### config.mk
export PLATFORM = ihp-sg13g2
export DESIGN_NAME = tlk2711_axi_rd_arbiter_flat
export DESIGN_NICKNAME = d
export VERILOG_FILES = /design/src/rtl/tlk2711_pkg.sv /design/src/rtl/tlk2711_axi_rd_arbiter_if.sv /design/src/rtl/tlk2711_src_fifo.sv /design/src/rtl/tlk2711_axi_rd_arbiter.sv /design/src/flat_wrapper.sv
export SDC_FILE = /design/constraint.sdc
export NUM_CORES = 1
export LEC_CHECK = 0
export ABC_CLOCK_PERIOD_IN_PS = 1600
export BUFFER_PORTS_ARGS = -buffer_cell sg13g2_buf_2
export CORE_MARGIN = 22
export CORE_UTILIZATION = 30
export CTS_CLUSTER_DIAMETER = 50
export DETAILED_ROUTE_END_ITERATION = 16
export HOLD_SLACK_MARGIN = 0.05
export PLACE_DENSITY = 0.62
export SLEW_MARGIN = 10
export SYNTH_ARGS = -nofsm -noshare
export SYNTH_HDL_FRONTEND = slang
export SYNTH_HIERARCHICAL = 1
export SYNTH_SLANG_ARGS = --single-unit
### constraint.sdc
create_clock -name clk -period 1.6 [get_ports clk]
set_input_delay 0.08 -clock clk [delete_from_list [all_inputs] [get_ports clk]]
set_output_delay 0.08 -clock clk [all_outputs]
set_load 0.02 [all_outputs]
### src/rtl/tlk2711_pkg.sv
// Shared types for the tlk2711 AXI read arbiter: source ids, AR attribute payload, AR FSM states.
// No logic; imported by the arbiter top and its testbench.
package tlk2711_pkg;

  localparam logic SRC_A = 1'b0;
  localparam logic SRC_B = 1'b1;

  typedef enum logic {
    IDLE,
    ISSUE
  } state_t;

  // Address is carried separately because its width is a module parameter.
  typedef struct packed {
    logic [7:0] len;
    logic [2:0] size;
    logic [1:0] burst;
    logic [2:0] prot;
    logic [3:0] cache;
    logic       user;
  } ar_attr_t;

endpackage

### src/rtl/tlk2711_axi_rd_arbiter_if.sv
// AXI4 read address + read data channel bundle (no write channels, no RID).
// master drives AR and accepts R; slave is the mirror.
interface tlk2711_axi_rd_arbiter_if #(
  parameter int ADDR_WIDTH = 48,
  parameter int DATA_WIDTH = 64
);
  logic                  arvalid;
  logic                  arready;
  logic [3:0]            arid;
  logic [ADDR_WIDTH-1:0] araddr;
  logic [7:0]            arlen;
  logic [2:0]            arsize;
  logic [1:0]            arburst;
  logic [2:0]            arprot;
  logic [3:0]            arcache;
  logic                  aruser;
  logic [DATA_WIDTH-1:0] rdata;
  logic [1:0]            rresp;
  logic                  rlast;
  logic                  rvalid;
  logic                  rready;

  modport master (
    output arvalid, arid, araddr, arlen, arsize, arburst, arprot, arcache, aruser,
    input  arready,
    input  rdata, rresp, rlast, rvalid,
    output rready
  );

  modport slave (
    input  arvalid, arid, araddr, arlen, arsize, arburst, arprot, arcache, aruser,
    output arready,
    output rdata, rresp, rlast, rvalid,
    input  rready
  );
endinterface

### src/rtl/tlk2711_src_fifo.sv
// 1-bit source-order FIFO, depth DEPTH (any value >= 2), pointers wrap modulo DEPTH.
// Output is the registered head; push ignored when full, pop ignored when empty.
module tlk2711_src_fifo #(
  parameter  int DEPTH = 4,
  localparam int CW    = $clog2(DEPTH + 1),
  localparam int PW    = $clog2(DEPTH)
) (
  input  logic          clk,
  input  logic          rst,
  input  logic          push,
  input  logic          din,
  input  logic          pop,
  output logic          dout,
  output logic          full,
  output logic          empty,
  output logic [CW-1:0] count
);

  logic [DEPTH-1:0] mem;
  logic [PW-1:0]    wr_ptr;
  logic [PW-1:0]    rd_ptr;
  logic             do_push;
  logic             do_pop;

  function automatic logic [PW-1:0] wrap_inc(input logic [PW-1:0] p);
    return (p == PW'(DEPTH - 1)) ? '0 : p + PW'(1);
  endfunction

  assign do_push = push && !full;
  assign do_pop  = pop && !empty;
  assign full    = (count == CW'(DEPTH));
  assign empty   = (count == '0);
  assign dout    = mem[rd_ptr];

  always_ff @(posedge clk or posedge rst) begin
    if (rst) begin
      mem    <= '0;
      wr_ptr <= '0;
      rd_ptr <= '0;
      count  <= '0;
    end else begin
      if (do_push) begin
        mem[wr_ptr] <= din;
        wr_ptr      <= wrap_inc(wr_ptr);
      end
      if (do_pop) rd_ptr <= wrap_inc(rd_ptr);
      case ({do_push, do_pop})
        2'b10:   count <= count + CW'(1);
        2'b01:   count <= count - CW'(1);
        default: count <= count;
      endcase
    end
  end

endmodule

### src/rtl/tlk2711_axi_rd_arbiter.sv
// Round-robin share of one AXI4 read port between two DMA readers; AR latency 1 cycle, max 1 AR / 2 cycles.
// R beats follow a source-order FIFO; the head source's rready backpressures the PS, no new AR when FIFO full.
module tlk2711_axi_rd_arbiter
  import tlk2711_pkg::*;
#(
  parameter int         ADDR_WIDTH      = 48,
  parameter int         AXI_RDATA_WIDTH = 64,
  parameter int         OUTSTANDING     = 4,
  parameter logic [3:0] M_ARID          = 4'h0
) (
  input  logic                     clk,
  input  logic                     rst,
  tlk2711_axi_rd_arbiter_if.slave  s0_axi,
  tlk2711_axi_rd_arbiter_if.slave  s1_axi,
  tlk2711_axi_rd_arbiter_if.master m_axi,
  output logic                     o_busy,
  output logic                     o_err_unexp_r
);

  localparam int CW = $clog2(OUTSTANDING + 1);

  state_t                state, state_nxt;
  logic                  last_grant;
  logic                  src_q;
  logic [ADDR_WIDTH-1:0] addr_q;
  ar_attr_t              attr_q;
  ar_attr_t              attr0, attr1;
  logic                  room, grant, win, push, pop;
  logic                  fifo_head, fifo_full, fifo_empty;
  logic [CW-1:0]         fifo_count;
  logic                  unexp, unexp_d;

  assign attr0 = {s0_axi.arlen, s0_axi.arsize, s0_axi.arburst, s0_axi.arprot, s0_axi.arcache, s0_axi.aruser};
  assign attr1 = {s1_axi.arlen, s1_axi.arsize, s1_axi.arburst, s1_axi.arprot, s1_axi.arcache, s1_axi.aruser};

  // The burst being issued already holds a FIFO slot in the budget.
  assign room = (32'(fifo_count) + 32'(state == ISSUE)) < OUTSTANDING;

  always_comb begin
    state_nxt      = state;
    grant          = 1'b0;
    win            = SRC_A;
    push           = 1'b0;
    case (state)
      IDLE: begin
        if (room && (s0_axi.arvalid || s1_axi.arvalid)) begin
          grant     = 1'b1;
          win       = (s0_axi.arvalid && s1_axi.arvalid) ? ~last_grant : s1_axi.arvalid;
          state_nxt = ISSUE;
        end
      end
      ISSUE: begin
        if (m_axi.arready) begin
          push      = 1'b1;
          state_nxt = IDLE;
        end
      end
      default: state_nxt = IDLE;
    endcase
    s0_axi.arready = grant && (win == SRC_A);
    s1_axi.arready = grant && (win == SRC_B);
  end

  always_ff @(posedge clk or posedge rst) begin
    if (rst) begin
      state      <= IDLE;
      last_grant <= SRC_B;
      src_q      <= SRC_A;
      addr_q     <= '0;
      attr_q     <= '0;
    end else begin
      state <= state_nxt;
      if (grant) begin
        src_q  <= win;
        addr_q <= (win == SRC_B) ? s1_axi.araddr : s0_axi.araddr;
        attr_q <= (win == SRC_B) ? attr1 : attr0;
      end
      if (push) last_grant <= src_q;
    end
  end

  assign m_axi.arvalid = (state == ISSUE);
  assign m_axi.arid    = M_ARID;
  assign m_axi.araddr  = addr_q;
  assign {m_axi.arlen, m_axi.arsize, m_axi.arburst, m_axi.arprot, m_axi.arcache, m_axi.aruser} = attr_q;

  tlk2711_src_fifo #(.DEPTH(OUTSTANDING)) u_src_fifo (
    .clk   (clk),
    .rst   (rst),
    .push  (push),
    .din   (src_q),
    .pop   (pop),
    .dout  (fifo_head),
    .full  (fifo_full),
    .empty (fifo_empty),
    .count (fifo_count)
  );

  // Only the FIFO head source sees rvalid; rready is only taken from it.
  assign pop            = m_axi.rvalid && m_axi.rready && m_axi.rlast;
  assign s0_axi.rvalid  = !fifo_empty && (fifo_head == SRC_A) && m_axi.rvalid;
  assign s1_axi.rvalid  = !fifo_empty && (fifo_head == SRC_B) && m_axi.rvalid;
  assign m_axi.rready   = !fifo_empty && ((fifo_head == SRC_B) ? s1_axi.rready : s0_axi.rready);
  assign s0_axi.rdata   = m_axi.rdata;
  assign s0_axi.rresp   = m_axi.rresp;
  assign s0_axi.rlast   = m_axi.rlast;
  assign s1_axi.rdata   = m_axi.rdata;
  assign s1_axi.rresp   = m_axi.rresp;
  assign s1_axi.rlast   = m_axi.rlast;

  // A stalled unexpected beat raises the error once, not every cycle it waits.
  assign unexp  = fifo_empty && m_axi.rvalid;
  assign o_busy = !fifo_empty || (state == ISSUE);

  always_ff @(posedge clk or posedge rst) begin
    if (rst) begin
      unexp_d       <= 1'b0;
      o_err_unexp_r <= 1'b0;
    end else begin
      unexp_d       <= unexp;
      o_err_unexp_r <= unexp && !unexp_d;
    end
  end

  logic unused_ok;
  assign unused_ok = ^{s0_axi.arid, s1_axi.arid, fifo_full};

endmodule

### src/flat_wrapper.sv
// flat-port wrapper written by rule: the top's interface ports become plain ports
module tlk2711_axi_rd_arbiter_flat import tlk2711_pkg::*;
#(
  parameter int         ADDR_WIDTH      = 48,
  parameter int         AXI_RDATA_WIDTH = 64,
  parameter int         OUTSTANDING     = 4,
  parameter logic [3:0] M_ARID          = 4'h0
)
  (clk, rst, o_busy, o_err_unexp_r, s0_axi_arvalid, s0_axi_arid, s0_axi_araddr, s0_axi_arlen, s0_axi_arsize, s0_axi_arburst, s0_axi_arprot, s0_axi_arcache, s0_axi_aruser, s0_axi_arready, s0_axi_rdata, s0_axi_rresp, s0_axi_rlast, s0_axi_rvalid, s0_axi_rready, s1_axi_arvalid, s1_axi_arid, s1_axi_araddr, s1_axi_arlen, s1_axi_arsize, s1_axi_arburst, s1_axi_arprot, s1_axi_arcache, s1_axi_aruser, s1_axi_arready, s1_axi_rdata, s1_axi_rresp, s1_axi_rlast, s1_axi_rvalid, s1_axi_rready, m_axi_arvalid, m_axi_arid, m_axi_araddr, m_axi_arlen, m_axi_arsize, m_axi_arburst, m_axi_arprot, m_axi_arcache, m_axi_aruser, m_axi_arready, m_axi_rdata, m_axi_rresp, m_axi_rlast, m_axi_rvalid, m_axi_rready);
  tlk2711_axi_rd_arbiter_if #(.ADDR_WIDTH(ADDR_WIDTH), .DATA_WIDTH((64))) s0_axi_i ();
  tlk2711_axi_rd_arbiter_if #(.ADDR_WIDTH(ADDR_WIDTH), .DATA_WIDTH((64))) s1_axi_i ();
  tlk2711_axi_rd_arbiter_if #(.ADDR_WIDTH(ADDR_WIDTH), .DATA_WIDTH((64))) m_axi_i ();
  input  logic clk;
  input  logic rst;
  output logic o_busy;
  output logic o_err_unexp_r;
  input wire logic [$bits(s0_axi_i.arvalid)-1:0] s0_axi_arvalid;
  input wire logic [$bits(s0_axi_i.arid)-1:0] s0_axi_arid;
  input wire logic [$bits(s0_axi_i.araddr)-1:0] s0_axi_araddr;
  input wire logic [$bits(s0_axi_i.arlen)-1:0] s0_axi_arlen;
  input wire logic [$bits(s0_axi_i.arsize)-1:0] s0_axi_arsize;
  input wire logic [$bits(s0_axi_i.arburst)-1:0] s0_axi_arburst;
  input wire logic [$bits(s0_axi_i.arprot)-1:0] s0_axi_arprot;
  input wire logic [$bits(s0_axi_i.arcache)-1:0] s0_axi_arcache;
  input wire logic [$bits(s0_axi_i.aruser)-1:0] s0_axi_aruser;
  output wire logic [$bits(s0_axi_i.arready)-1:0] s0_axi_arready;
  output wire logic [$bits(s0_axi_i.rdata)-1:0] s0_axi_rdata;
  output wire logic [$bits(s0_axi_i.rresp)-1:0] s0_axi_rresp;
  output wire logic [$bits(s0_axi_i.rlast)-1:0] s0_axi_rlast;
  output wire logic [$bits(s0_axi_i.rvalid)-1:0] s0_axi_rvalid;
  input wire logic [$bits(s0_axi_i.rready)-1:0] s0_axi_rready;
  input wire logic [$bits(s1_axi_i.arvalid)-1:0] s1_axi_arvalid;
  input wire logic [$bits(s1_axi_i.arid)-1:0] s1_axi_arid;
  input wire logic [$bits(s1_axi_i.araddr)-1:0] s1_axi_araddr;
  input wire logic [$bits(s1_axi_i.arlen)-1:0] s1_axi_arlen;
  input wire logic [$bits(s1_axi_i.arsize)-1:0] s1_axi_arsize;
  input wire logic [$bits(s1_axi_i.arburst)-1:0] s1_axi_arburst;
  input wire logic [$bits(s1_axi_i.arprot)-1:0] s1_axi_arprot;
  input wire logic [$bits(s1_axi_i.arcache)-1:0] s1_axi_arcache;
  input wire logic [$bits(s1_axi_i.aruser)-1:0] s1_axi_aruser;
  output wire logic [$bits(s1_axi_i.arready)-1:0] s1_axi_arready;
  output wire logic [$bits(s1_axi_i.rdata)-1:0] s1_axi_rdata;
  output wire logic [$bits(s1_axi_i.rresp)-1:0] s1_axi_rresp;
  output wire logic [$bits(s1_axi_i.rlast)-1:0] s1_axi_rlast;
  output wire logic [$bits(s1_axi_i.rvalid)-1:0] s1_axi_rvalid;
  input wire logic [$bits(s1_axi_i.rready)-1:0] s1_axi_rready;
  output wire logic [$bits(m_axi_i.arvalid)-1:0] m_axi_arvalid;
  output wire logic [$bits(m_axi_i.arid)-1:0] m_axi_arid;
  output wire logic [$bits(m_axi_i.araddr)-1:0] m_axi_araddr;
  output wire logic [$bits(m_axi_i.arlen)-1:0] m_axi_arlen;
  output wire logic [$bits(m_axi_i.arsize)-1:0] m_axi_arsize;
  output wire logic [$bits(m_axi_i.arburst)-1:0] m_axi_arburst;
  output wire logic [$bits(m_axi_i.arprot)-1:0] m_axi_arprot;
  output wire logic [$bits(m_axi_i.arcache)-1:0] m_axi_arcache;
  output wire logic [$bits(m_axi_i.aruser)-1:0] m_axi_aruser;
  input wire logic [$bits(m_axi_i.arready)-1:0] m_axi_arready;
  input wire logic [$bits(m_axi_i.rdata)-1:0] m_axi_rdata;
  input wire logic [$bits(m_axi_i.rresp)-1:0] m_axi_rresp;
  input wire logic [$bits(m_axi_i.rlast)-1:0] m_axi_rlast;
  input wire logic [$bits(m_axi_i.rvalid)-1:0] m_axi_rvalid;
  output wire logic [$bits(m_axi_i.rready)-1:0] m_axi_rready;
  assign s0_axi_i.arvalid = s0_axi_arvalid;
  assign s0_axi_i.arid = s0_axi_arid;
  assign s0_axi_i.araddr = s0_axi_araddr;
  assign s0_axi_i.arlen = s0_axi_arlen;
  assign s0_axi_i.arsize = s0_axi_arsize;
  assign s0_axi_i.arburst = s0_axi_arburst;
  assign s0_axi_i.arprot = s0_axi_arprot;
  assign s0_axi_i.arcache = s0_axi_arcache;
  assign s0_axi_i.aruser = s0_axi_aruser;
  assign s0_axi_arready = s0_axi_i.arready;
  assign s0_axi_rdata = s0_axi_i.rdata;
  assign s0_axi_rresp = s0_axi_i.rresp;
  assign s0_axi_rlast = s0_axi_i.rlast;
  assign s0_axi_rvalid = s0_axi_i.rvalid;
  assign s0_axi_i.rready = s0_axi_rready;
  assign s1_axi_i.arvalid = s1_axi_arvalid;
  assign s1_axi_i.arid = s1_axi_arid;
  assign s1_axi_i.araddr = s1_axi_araddr;
  assign s1_axi_i.arlen = s1_axi_arlen;
  assign s1_axi_i.arsize = s1_axi_arsize;
  assign s1_axi_i.arburst = s1_axi_arburst;
  assign s1_axi_i.arprot = s1_axi_arprot;
  assign s1_axi_i.arcache = s1_axi_arcache;
  assign s1_axi_i.aruser = s1_axi_aruser;
  assign s1_axi_arready = s1_axi_i.arready;
  assign s1_axi_rdata = s1_axi_i.rdata;
  assign s1_axi_rresp = s1_axi_i.rresp;
  assign s1_axi_rlast = s1_axi_i.rlast;
  assign s1_axi_rvalid = s1_axi_i.rvalid;
  assign s1_axi_i.rready = s1_axi_rready;
  assign m_axi_arvalid = m_axi_i.arvalid;
  assign m_axi_arid = m_axi_i.arid;
  assign m_axi_araddr = m_axi_i.araddr;
  assign m_axi_arlen = m_axi_i.arlen;
  assign m_axi_arsize = m_axi_i.arsize;
  assign m_axi_arburst = m_axi_i.arburst;
  assign m_axi_arprot = m_axi_i.arprot;
  assign m_axi_arcache = m_axi_i.arcache;
  assign m_axi_aruser = m_axi_i.aruser;
  assign m_axi_i.arready = m_axi_arready;
  assign m_axi_i.rdata = m_axi_rdata;
  assign m_axi_i.rresp = m_axi_rresp;
  assign m_axi_i.rlast = m_axi_rlast;
  assign m_axi_i.rvalid = m_axi_rvalid;
  assign m_axi_rready = m_axi_i.rready;
  tlk2711_axi_rd_arbiter #(.ADDR_WIDTH(ADDR_WIDTH), .AXI_RDATA_WIDTH(AXI_RDATA_WIDTH), .OUTSTANDING(OUTSTANDING), .M_ARID(M_ARID)) u_core (.clk(clk), .rst(rst), .s0_axi(s0_axi_i), .s1_axi(s1_axi_i), .m_axi(m_axi_i), .o_busy(o_busy), .o_err_unexp_r(o_err_unexp_r));
endmodule
==> impl_metrics.ini, run 1 <==
[run_status]
status = finished, violations left
violations = max-fanout violations

[worst_setup_path]
path_class = reg -> reg
slowest_delay_ns = 0.39
path_cells = or2_2 > buf_4 > buf_2 > o21ai_1 > nand3_1 > dlygate4sd3_1
end_kind = register
rr_startpoint = u_core/u_src_fifo/count[2]
cp_slowest_cell = dlygate4sd3_1
crit_fanout = 8
cp-start-kind = register
arrival_ns = 1.69
required_ns = 1.78
crit_start = u_core/u_src_fifo/count[2]
r2r_slack_ns = 0.09

[cells_and_area]
layout_common_cells = buf_2 (243), dlygate4sd3_1 (140), nand4_1 (139), buf_1 (96), dfrbpq_1 (85)
stdcell_count = 943
num_antenna_cells = 0
seqCellArea_mm2 = 0.00416
drive_gt1_share_pct = 29.1
nets = 1155
fin_util_pct = 44.7
layout_commonest_cell = buf_2
filler_cell_count = 1854
synthToLayoutAreaGrowth_pct = 45.4
multi_input_area_mm2 = 0.00343

[global_route]
grt_util_metal4_pct = 0.992
grt_pass1_vias = 6013
grt_antenna_before_repair = 0
grt.metal3_usage_pct = 12.7
track_usage_pct = 8.33
grt_max_degree = 17
gr-total-overflow = 0
grt_pass1_wl_mm = 45.2
grt_util_metal2_pct = 20.7
busiest_layer = Metal2

[die]
num_tap_cells = 0
die-width_um = 222
initial_core_util_pct = 30.7
pin_count = 436
die_area_mm2 = 0.0491
die_y_um = 222
coreArea_mm2 = 0.0308
rows = 46

[routing]
antenna_left = 0
dr_wl_metal4_mm = 1.97
wl_metal3_mm = 13.8
via_count = 5831
wl_metal2_mm = 15.4
firstDrtPassIters = 5
routedWlPerCell_um = 33.2
drtIter0Drc = 376
vias_per_cell = 6.18
drc = 0
routed_wl_mm = 31.3

[sta]
rsz0062_at_grt = yes
slew_violations = 0
hold_slack_ns = 0.0974
period_minus_slack_ns = 1.51
slew-limit-headroom_pct = 88.8
fin_crit_sh_pct = 94.1
fanout_violations = 1
fin_skew_ns = 0.00342
worst_pin_slew_ns = 0.282
final_hold_viol_count = 0
finalSetupViolCount = 0
fmax_mhz = 664
setup_tns_ns = 0

[hold_path]
hold_path_class = in -> async

[pwr]
power-per-cell-area_mw_per_mm2 = 882
power_uw = 12100
power.leakage_uw = 1.18
peakVddDrop_mv = 7.78

[clocking]
cts_sinks = 85
cts_buffers = 17
cts_tree = done
cts-root-buf = buf_8
cts.reportedPaths.clkPinSlew_ns = 0.03
cts_setup_buffers = 0
clock_latency_ns = 0.30
htree_levels = 4
cts_max_path_buffers = 2

[synth]
netlist_instances = 630
syn_avg_cell_area_um2 = 15.0
synth_warnings = 5
syn_area_mm2 = 0.00946

[place]
globalplace.congestion = 0.567
dp.cells = 775
portBuffers = 225
dpl.hpwl_mm = 23.9

[run]
drv_cap = 0
## worst max-delay path, delay by kind of cell, from the launching register on
family          cells  cell delay (ns)
compound gates      1             0.13
simple gates        2             0.35
buf+inv             3             0.67
flops               1             0.23
## layout make-up
class | instances | area share [%]
Clock buffer | 17 | 5.45
Inverter | 7 | 0.277
Timing Repair Buffer | 485 | 38.5
Tie cell | 4 | 0.211
Sequential cell | 85 | 30.3
Multi-Input combinational cell | 334 | 24.9
Clock inverter | 11 | 0.435
## worst paths after layout
kind,to,depth (start not counted)
worst min-delay path,u_core/u_src_fifo/wr_ptr[0],2
worst min register to register,u_core/o_err_unexp_r,1
max in group asynchronous,u_core/m_axi.arsize[0],4
worst max register to register,u_core/m_axi.araddr[20],6
worst max-delay path,u_core/m_axi.araddr[20],6
min in group clk,u_core/src_q,3
## routing by layer
metal   part of all wire (%)  up-vias
Metal2                    49     2668
Metal4                   6.3        6
Metal5                  0.20        -
Metal1                     -     2849
Metal3                    44      308
## state kept, by name, summed over array words and instances, names as in the netlist, 2 cells and up
| name | flops |
|---|---|
| u_core/m_axi.araddr | 48 |
| u_core/m_axi.arburst | 2 |
| u_core/m_axi.arcache | 4 |
| u_core/m_axi.arlen | 8 |
| u_core/m_axi.arprot | 3 |
| u_core/m_axi.arsize | 3 |
| u_core/u_src_fifo/count | 3 |
| u_core/u_src_fifo/mem | 4 |
| u_core/u_src_fifo/rd_ptr | 2 |
| u_core/u_src_fifo/wr_ptr | 2 |
## report_power, final
part,switching [µW],internal [µW]
registers,373,4290
logic,2520,2710
clock network,721,1520
## per-stage QoR
stage                     setup slack (ns)  cell area (µm²)
after floorplan                     0.0243             9480
after global placement               0.250            10600
after detailed placement             0.227            10600
after CTS                           0.0367            13700
after global routing              -0.00162            13800
final                               0.0949            13800
## repair_timing
item,CTS,global route
hold endpoints to repair,72,0
hold buffers,140,0
resized for setup,0,10
setup endpoints to repair,0,63
Power figures use the tool's default switching activity.
==> inputs of run 2 (changes only) <==
ABC_AREA = 1   (was not set)
CORE_UTILIZATION = 40   (was 30)
PLACE_DENSITY = 0.78   (was 0.62)
==> run 2 against run 1 <==
The run still ends with max-fanout violations unresolved. Sequential cell count unchanged. Utilization up 14 points. Non-clock buffer count down 37. Register-to-register slack about the same. Critical path type unchanged. Critical endpoint is now u_core/m_axi.araddr[31]. Largest power group unchanged.
==> impl_metrics.ini, run 2 <==
[cells_and_area]
layout_common_cells = buf_2 (243), dlygate4sd3_1 (138), inv_1 (104), nand2_1 (96), dfrbpq_1 (83)
layout_commonest_cell = buf_2
drive_gt1_share_pct = 29.8
synthToLayoutAreaGrowth_pct = 41.7
filler_cell_count = 1319
nets = 1290
num_antenna_cells = 0
fin_util_pct = 58.2
largest_reg_flops = 48

[die]
initial_core_util_pct = 41.1
rows = 41
pin_count = 436
die_area_mm2 = 0.0411
num_tap_cells = 0
coreArea_mm2 = 0.0245
die_y_um = 203
die-width_um = 203

[run_status]
violations = max-fanout violations
status = finished, violations left

[place]
globalplace.congestion = 0.590
dpl.hpwl_mm = 20.7
portBuffers = 225
dp_slack_ns = 0.171

[worst_setup_path]
arrival_ns = 1.69
path_class = reg -> reg
cp_num_buf_inv = 6
slowest_delay_ns = 0.39
cp-start-kind = register
cp_slowest_cell = dlygate4sd3_1
r2r_slack_ns = 0.09
cpLargestDelayFamily = buffers and inverters
ff2ff_path_depth = 11
rr_startpoint = u_core/u_src_fifo/count[2]
required_ns = 1.79
end_kind = register
r2r-end = u_core/m_axi.araddr[31]
path_cells = nor2_2 > inv_2 > nor2_2 > buf_8 > buf_8 > buf_2 > buf_2 > nor2b_1 > nor2_1 > nand2_1 > dlygate4sd3_1
crit_fanout = 8

[run]
drv_cap = 0

[routing]
routedWlPerCell_um = 26.5
vias_per_cell = 5.26
firstDrtPassIters = 5
wl_metal3_mm = 12.1
antenna_left = 0
drc = 0
wl_metal2_mm = 15.5
drtIter0Drc = 293
routed_wl_mm = 28.6
via_count = 5666
dr_wl_metal4_um = 943

[sta]
fin_crit_sh_pct = 94.1
worst_pin_slew_ns = 0.258
final_hold_viol_count = 0
worst_slack_ns = 0.0948
setup_tns_ns = 0
fmax_mhz = 664
slew_violations = 0
slew-limit-headroom_pct = 89.7
fanout_violations = 1
fin_skew_ns = 0.0119
rsz0062_at_grt = yes
period_minus_slack_ns = 1.51
finalSetupViolCount = 0

[pwr]
peakVddDrop_mv = 10.6
power.leakage_uw = 0.767
power-per-cell-area_mw_per_mm2 = 888
power_uw = 12700

[synth]
syn_area_mm2 = 0.0101
netlist_instances = 776
syn_avg_cell_area_um2 = 13.0
synth_warnings = 5

[clocking]
cts_buffers = 17
clock_latency_ns = 0.30
cts-root-buf = buf_8
cts_tree = done
cts_sinks = 85
cts.reportedPaths.clkPinSlew_ns = 0.03
htree_levels = 4
cts_max_path_buffers = 2

[hold_path]
hold_path_class = in -> reg
hold_path_end = u_core/m_axi.arcache[3]
hold_depth = 5
worstHoldStart = s1_axi_arcache[3]

[global_route]
gr-total-overflow = 0
grt_pass1_vias = 5889
track_usage_pct = 9.13
grt_pass1_wl_mm = 42.1
grt_antenna_before_repair = 0
grt_max_degree = 17
-- run 2: how the worst max path moves through the flow --
stage / from / end / cells after the start
2_1_floorplan: rst / u_core/last_grant / 1
3_3_place_gp: u_core/u_src_fifo/rd_ptr[0] / u_core/u_src_fifo/count[1] / 12
3_5_place_dp: u_core/u_src_fifo/rd_ptr[0] / u_core/u_src_fifo/count[1] / 12
4_1_cts: u_core/u_src_fifo/count[2] / u_core/m_axi.arprot[2] / 8
5_1_grt: u_core/u_src_fifo/count[2] / u_core/m_axi.araddr[31] / 11
6_report: u_core/u_src_fifo/count[2] / u_core/m_axi.araddr[31] / 11
-- run 2: repair_timing --
action,4_1_cts,5_1_grt
resized for setup,0,23
hold buffers,138,0
hold endpoints to repair,73,0
setup buffers,0,1
endpoints found under the setup margin,0,57
-- run 2: routing by layer --
layer / part of all wire (%) / global-route usage, % / vias up
Metal1: - / - / 2923
Metal2: 54 / 23.0 / 2585
Metal3: 42 / 14.2 / 158
Metal4: 3.3 / 0.342 / 0
Metal5: 0 / 0 / -
-- run 2: through the flow --
step / area [µm²] / hold WS [ns] / instances
finish: 14300 / 0.0694 / 1078
floorplan: 10100 / 0.154 / 779
global route: 14300 / 0.0735 / 1078
global placement: 11100 / 0.160 / 910
CTS: 14200 / 0.0515 / 1077
detailed placement: 11100 / 0.160 / 911
-- run 2: cell type report --
type                    count  area [µm²]  area share [%]
flip-flops and latches     85        4170            29.2
inverters                  95         521            3.64
multi-input cells         418        3650            25.5
clock inverters            11        59.9           0.419
tie cells                   4        29.0           0.203
repair buffers            448        5120            35.8
clock buffers              17         749            5.24
-- run 2: tightest hold or removal path, cell delays in order --
cell and delay, ns:
buf_2 0.06, inv_1 0.03, nor3_1 0.04, nor2_1 0.06, nand2_1 0.06
-- run 2: power breakdown --
group / internal, µW / total (µW) / switching (µW)
Sequential: 4360 / 4700 / 345
Combinational: 3150 / 5770 / 2620
Clock: 1520 / 2210 / 689
Total: 9020 / 12700 / 3660
==> inputs of run 3 (changes only) <==
ABC_CLOCK_PERIOD_IN_PS = 1200   (was 1600)
PLACE_DENSITY = 0.79   (was 0.78)
clock period = 1.2 ns   (was 1.6 ns; I/O delays follow)
==> run 3 against run 2 <==
The run ends with max-fanout violations, negative setup slack unresolved. Clock power is 34% higher. Global-route usage is 0.99 points higher. First-iteration DRC count is 34% higher. Combinational power is 20% higher. Critical path depth is 3 higher. Design area is 4.4% higher. Power is 28% higher. Die area stayed put. Register-to-register slack worse by 0.22 ns. Critical path type unchanged. Critical endpoint is now u_core/u_src_fifo/count[0]. Largest power group unchanged.
==> impl_metrics.ini, run 3 (synthesized netlist as in run 2, its figures left out) <==
[pwr]
power-per-cell-area_mw_per_mm2 = 1090
peakVddDrop_mv = 16.8
power.leakage_uw = 0.756

[cells_and_area]
seqCellArea_mm2 = 0.00417
layout_common_cells = buf_2 (246), dlygate4sd3_1 (140), inv_1 (97), nand2_1 (88), dfrbpq_1 (83)
largest_reg_flops = 48
layout_commonest_cell = buf_2
synthToLayoutAreaGrowth_pct = 47.9
post-route-cell-area_mm2 = 0.0149
num_antenna_cells = 0
nets = 1321
drive_gt1_share_pct = 32.6
multi_input_area_mm2 = 0.00373
filler_cell_count = 1224

[sta]
period_minus_slack_ns = 1.33
setup_tns_ns = -0.639
finalSetupViolCount = 7
fin_crit_sh_pct = 111
worst_slack_ns = -0.127
fin_skew_ns = 0.00392
fmax_mhz = 754
fanout_violations = 1
slew_violations = 0
hold_slack_ns = 0.0579
final_hold_viol_count = 0
rsz0062_at_grt = yes
worst_pin_slew_ns = 0.227
slew-limit-headroom_pct = 90.9

[die]
rows = 41
die_area_mm2 = 0.0411
die_y_um = 203
pin_count = 436
num_tap_cells = 0
initial_core_util_pct = 41.1
die-width_um = 203
coreArea_mm2 = 0.0245

[global_route]
grt_pass1_vias = 6118
grt_antenna_before_repair = 0
gr-total-overflow = 0
grt_max_degree = 17
grt_pass1_wl_mm = 46.3
track_usage_pct = 10.1

[routing]
routed_wl_mm = 32.2
antenna_left = 0
routedWlPerCell_um = 29.0
via_count = 6097
drc = 0
drtIter0Drc = 394
firstDrtPassIters = 4
vias_per_cell = 5.50

[worst_setup_path]
required_ns = 1.38
cp-start-kind = register
path_cells = inv_2 > a21oi_2 > a22oi_1 > buf_1 > nor2_1 > a22oi_1 > nor3_1 > buf_2 > inv_2 > a21oi_2 > nand2_2 > nand2_2 > nand2_2 > nand2_2
slowest_delay_ns = 0.20
r2r_slack_ns = -0.13
cp_common_cell = nand2_2
arrival_ns = 1.50
path_class = reg -> reg
ff2ff_path_depth = 14
crit_fanout = 4
end_kind = register
cp_slowest_cell = dfrbpq_2
rr_startpoint = u_core/u_src_fifo/rd_ptr[1]
r2r-end = u_core/u_src_fifo/count[0]

[clocking]
cts_buffers = 17
cts-root-buf = buf_8
cts.reportedPaths.clkPinSlew_ns = 0.03
htree_levels = 4
cts_max_path_buffers = 2
cts_tree = done
cts_sinks = 85
clock_latency_ns = 0.29

[place]
dpl.hpwl_mm = 21.1
portBuffers = 225
globalplace.congestion = 0.604
placed_cell_area_mm2 = 0.0114
dp_slack_ns = -0.153

[run_status]
violations = max-fanout violations, negative setup slack
status = finished, violations left

[run]
drv_cap = 0

[hold_path]
hold_path_class = in -> async
run 3: changes by cell type in the layout (fill, tap and decap cells not counted), sizes merged:
cell         before  now
buf             327  356
dlygate4sd3     138  140
run 3: where the power goes:
| part | internal [µW] | switching, µW |
|---|---|---|
| Clock | 2020 | 939 |
| Sequential | 5810 | 491 |
| Combinational | 3310 | 3630 |
| Total | 11100 | 5060 |
run 3: layout make-up:
cell class / count / area share (%)
Clock buffer: 17 / 5.02
Tie cell: 4 / 0.195
Timing Repair Buffer: 479 / 37.7
Multi-Input combinational cell: 418 / 25.0
Inverter: 95 / 3.75
Clock inverter: 11 / 0.402
Sequential cell: 85 / 27.9
run 3: critical path: cells and delay by family (launching register included):
family                 cells  cell delay, ns
AO/OA/AOI/OAI              4            0.36
buffers and inverters      4            0.28
AND/OR/NAND/NOR            6            0.38
flip-flops                 1            0.20
run 3: repair_timing:
item / 4_1_cts / 5_1_grt
pin swaps: 13 / 12
hold buffers: 140 / 0
setup buffers: 11 / 5
setup endpoints to repair: 9 / 65
hold endpoints to repair: 73 / 0
resized for setup: 25 / 39
cloned: 0 / 0
run 3: metrics by stage:
| stage | util [%] | power [µW] | instances |
|---|---|---|---|
| after global placement | 46.3 | 12100 | 926 |
| final | 60.7 | 16200 | 1109 |
| after CTS | 59.7 | 15800 | 1105 |
| after detailed placement | 46.3 | 12300 | 926 |
| after floorplan | - | 10600 | 779 |
| after global routing | 60.7 | 17000 | 1109 |
run 3: worst max path at each step:
| stage | startpoint | slack, ns | cells after the start | endpoint |
|---|---|---|---|---|
| 2_1_floorplan | u_core/u_src_fifo/rd_ptr[0] | 0.009 | 13 | u_core/u_src_fifo/count[0] |
| 3_3_place_gp | u_core/u_src_fifo/rd_ptr[0] | -0.04 | 14 | u_core/u_src_fifo/count[1] |
| 3_5_place_dp | u_core/u_src_fifo/rd_ptr[0] | -0.15 | 14 | u_core/u_src_fifo/count[1] |
| 5_1_grt | u_core/u_src_fifo/rd_ptr[0] | -0.26 | 13 | u_core/u_src_fifo/count[0] |
| 4_1_cts | u_core/u_src_fifo/rd_ptr[0] | -0.06 | 13 | u_core/u_src_fifo/count[1] |
| 6_report | u_core/u_src_fifo/rd_ptr[1] | -0.13 | 14 | u_core/u_src_fifo/count[0] |
run 3: metal layers:
metal   part of all wire, %  track usage [%]  vias to the layer above  wire length, µm
Metal4                  6.3             1.10                        0             2030
Metal3                   40             14.6                      268            12900
Metal5                    0                0                        -                0
Metal1                    -                -                     2973                -
Metal2                   54             26.3                     2856            17200
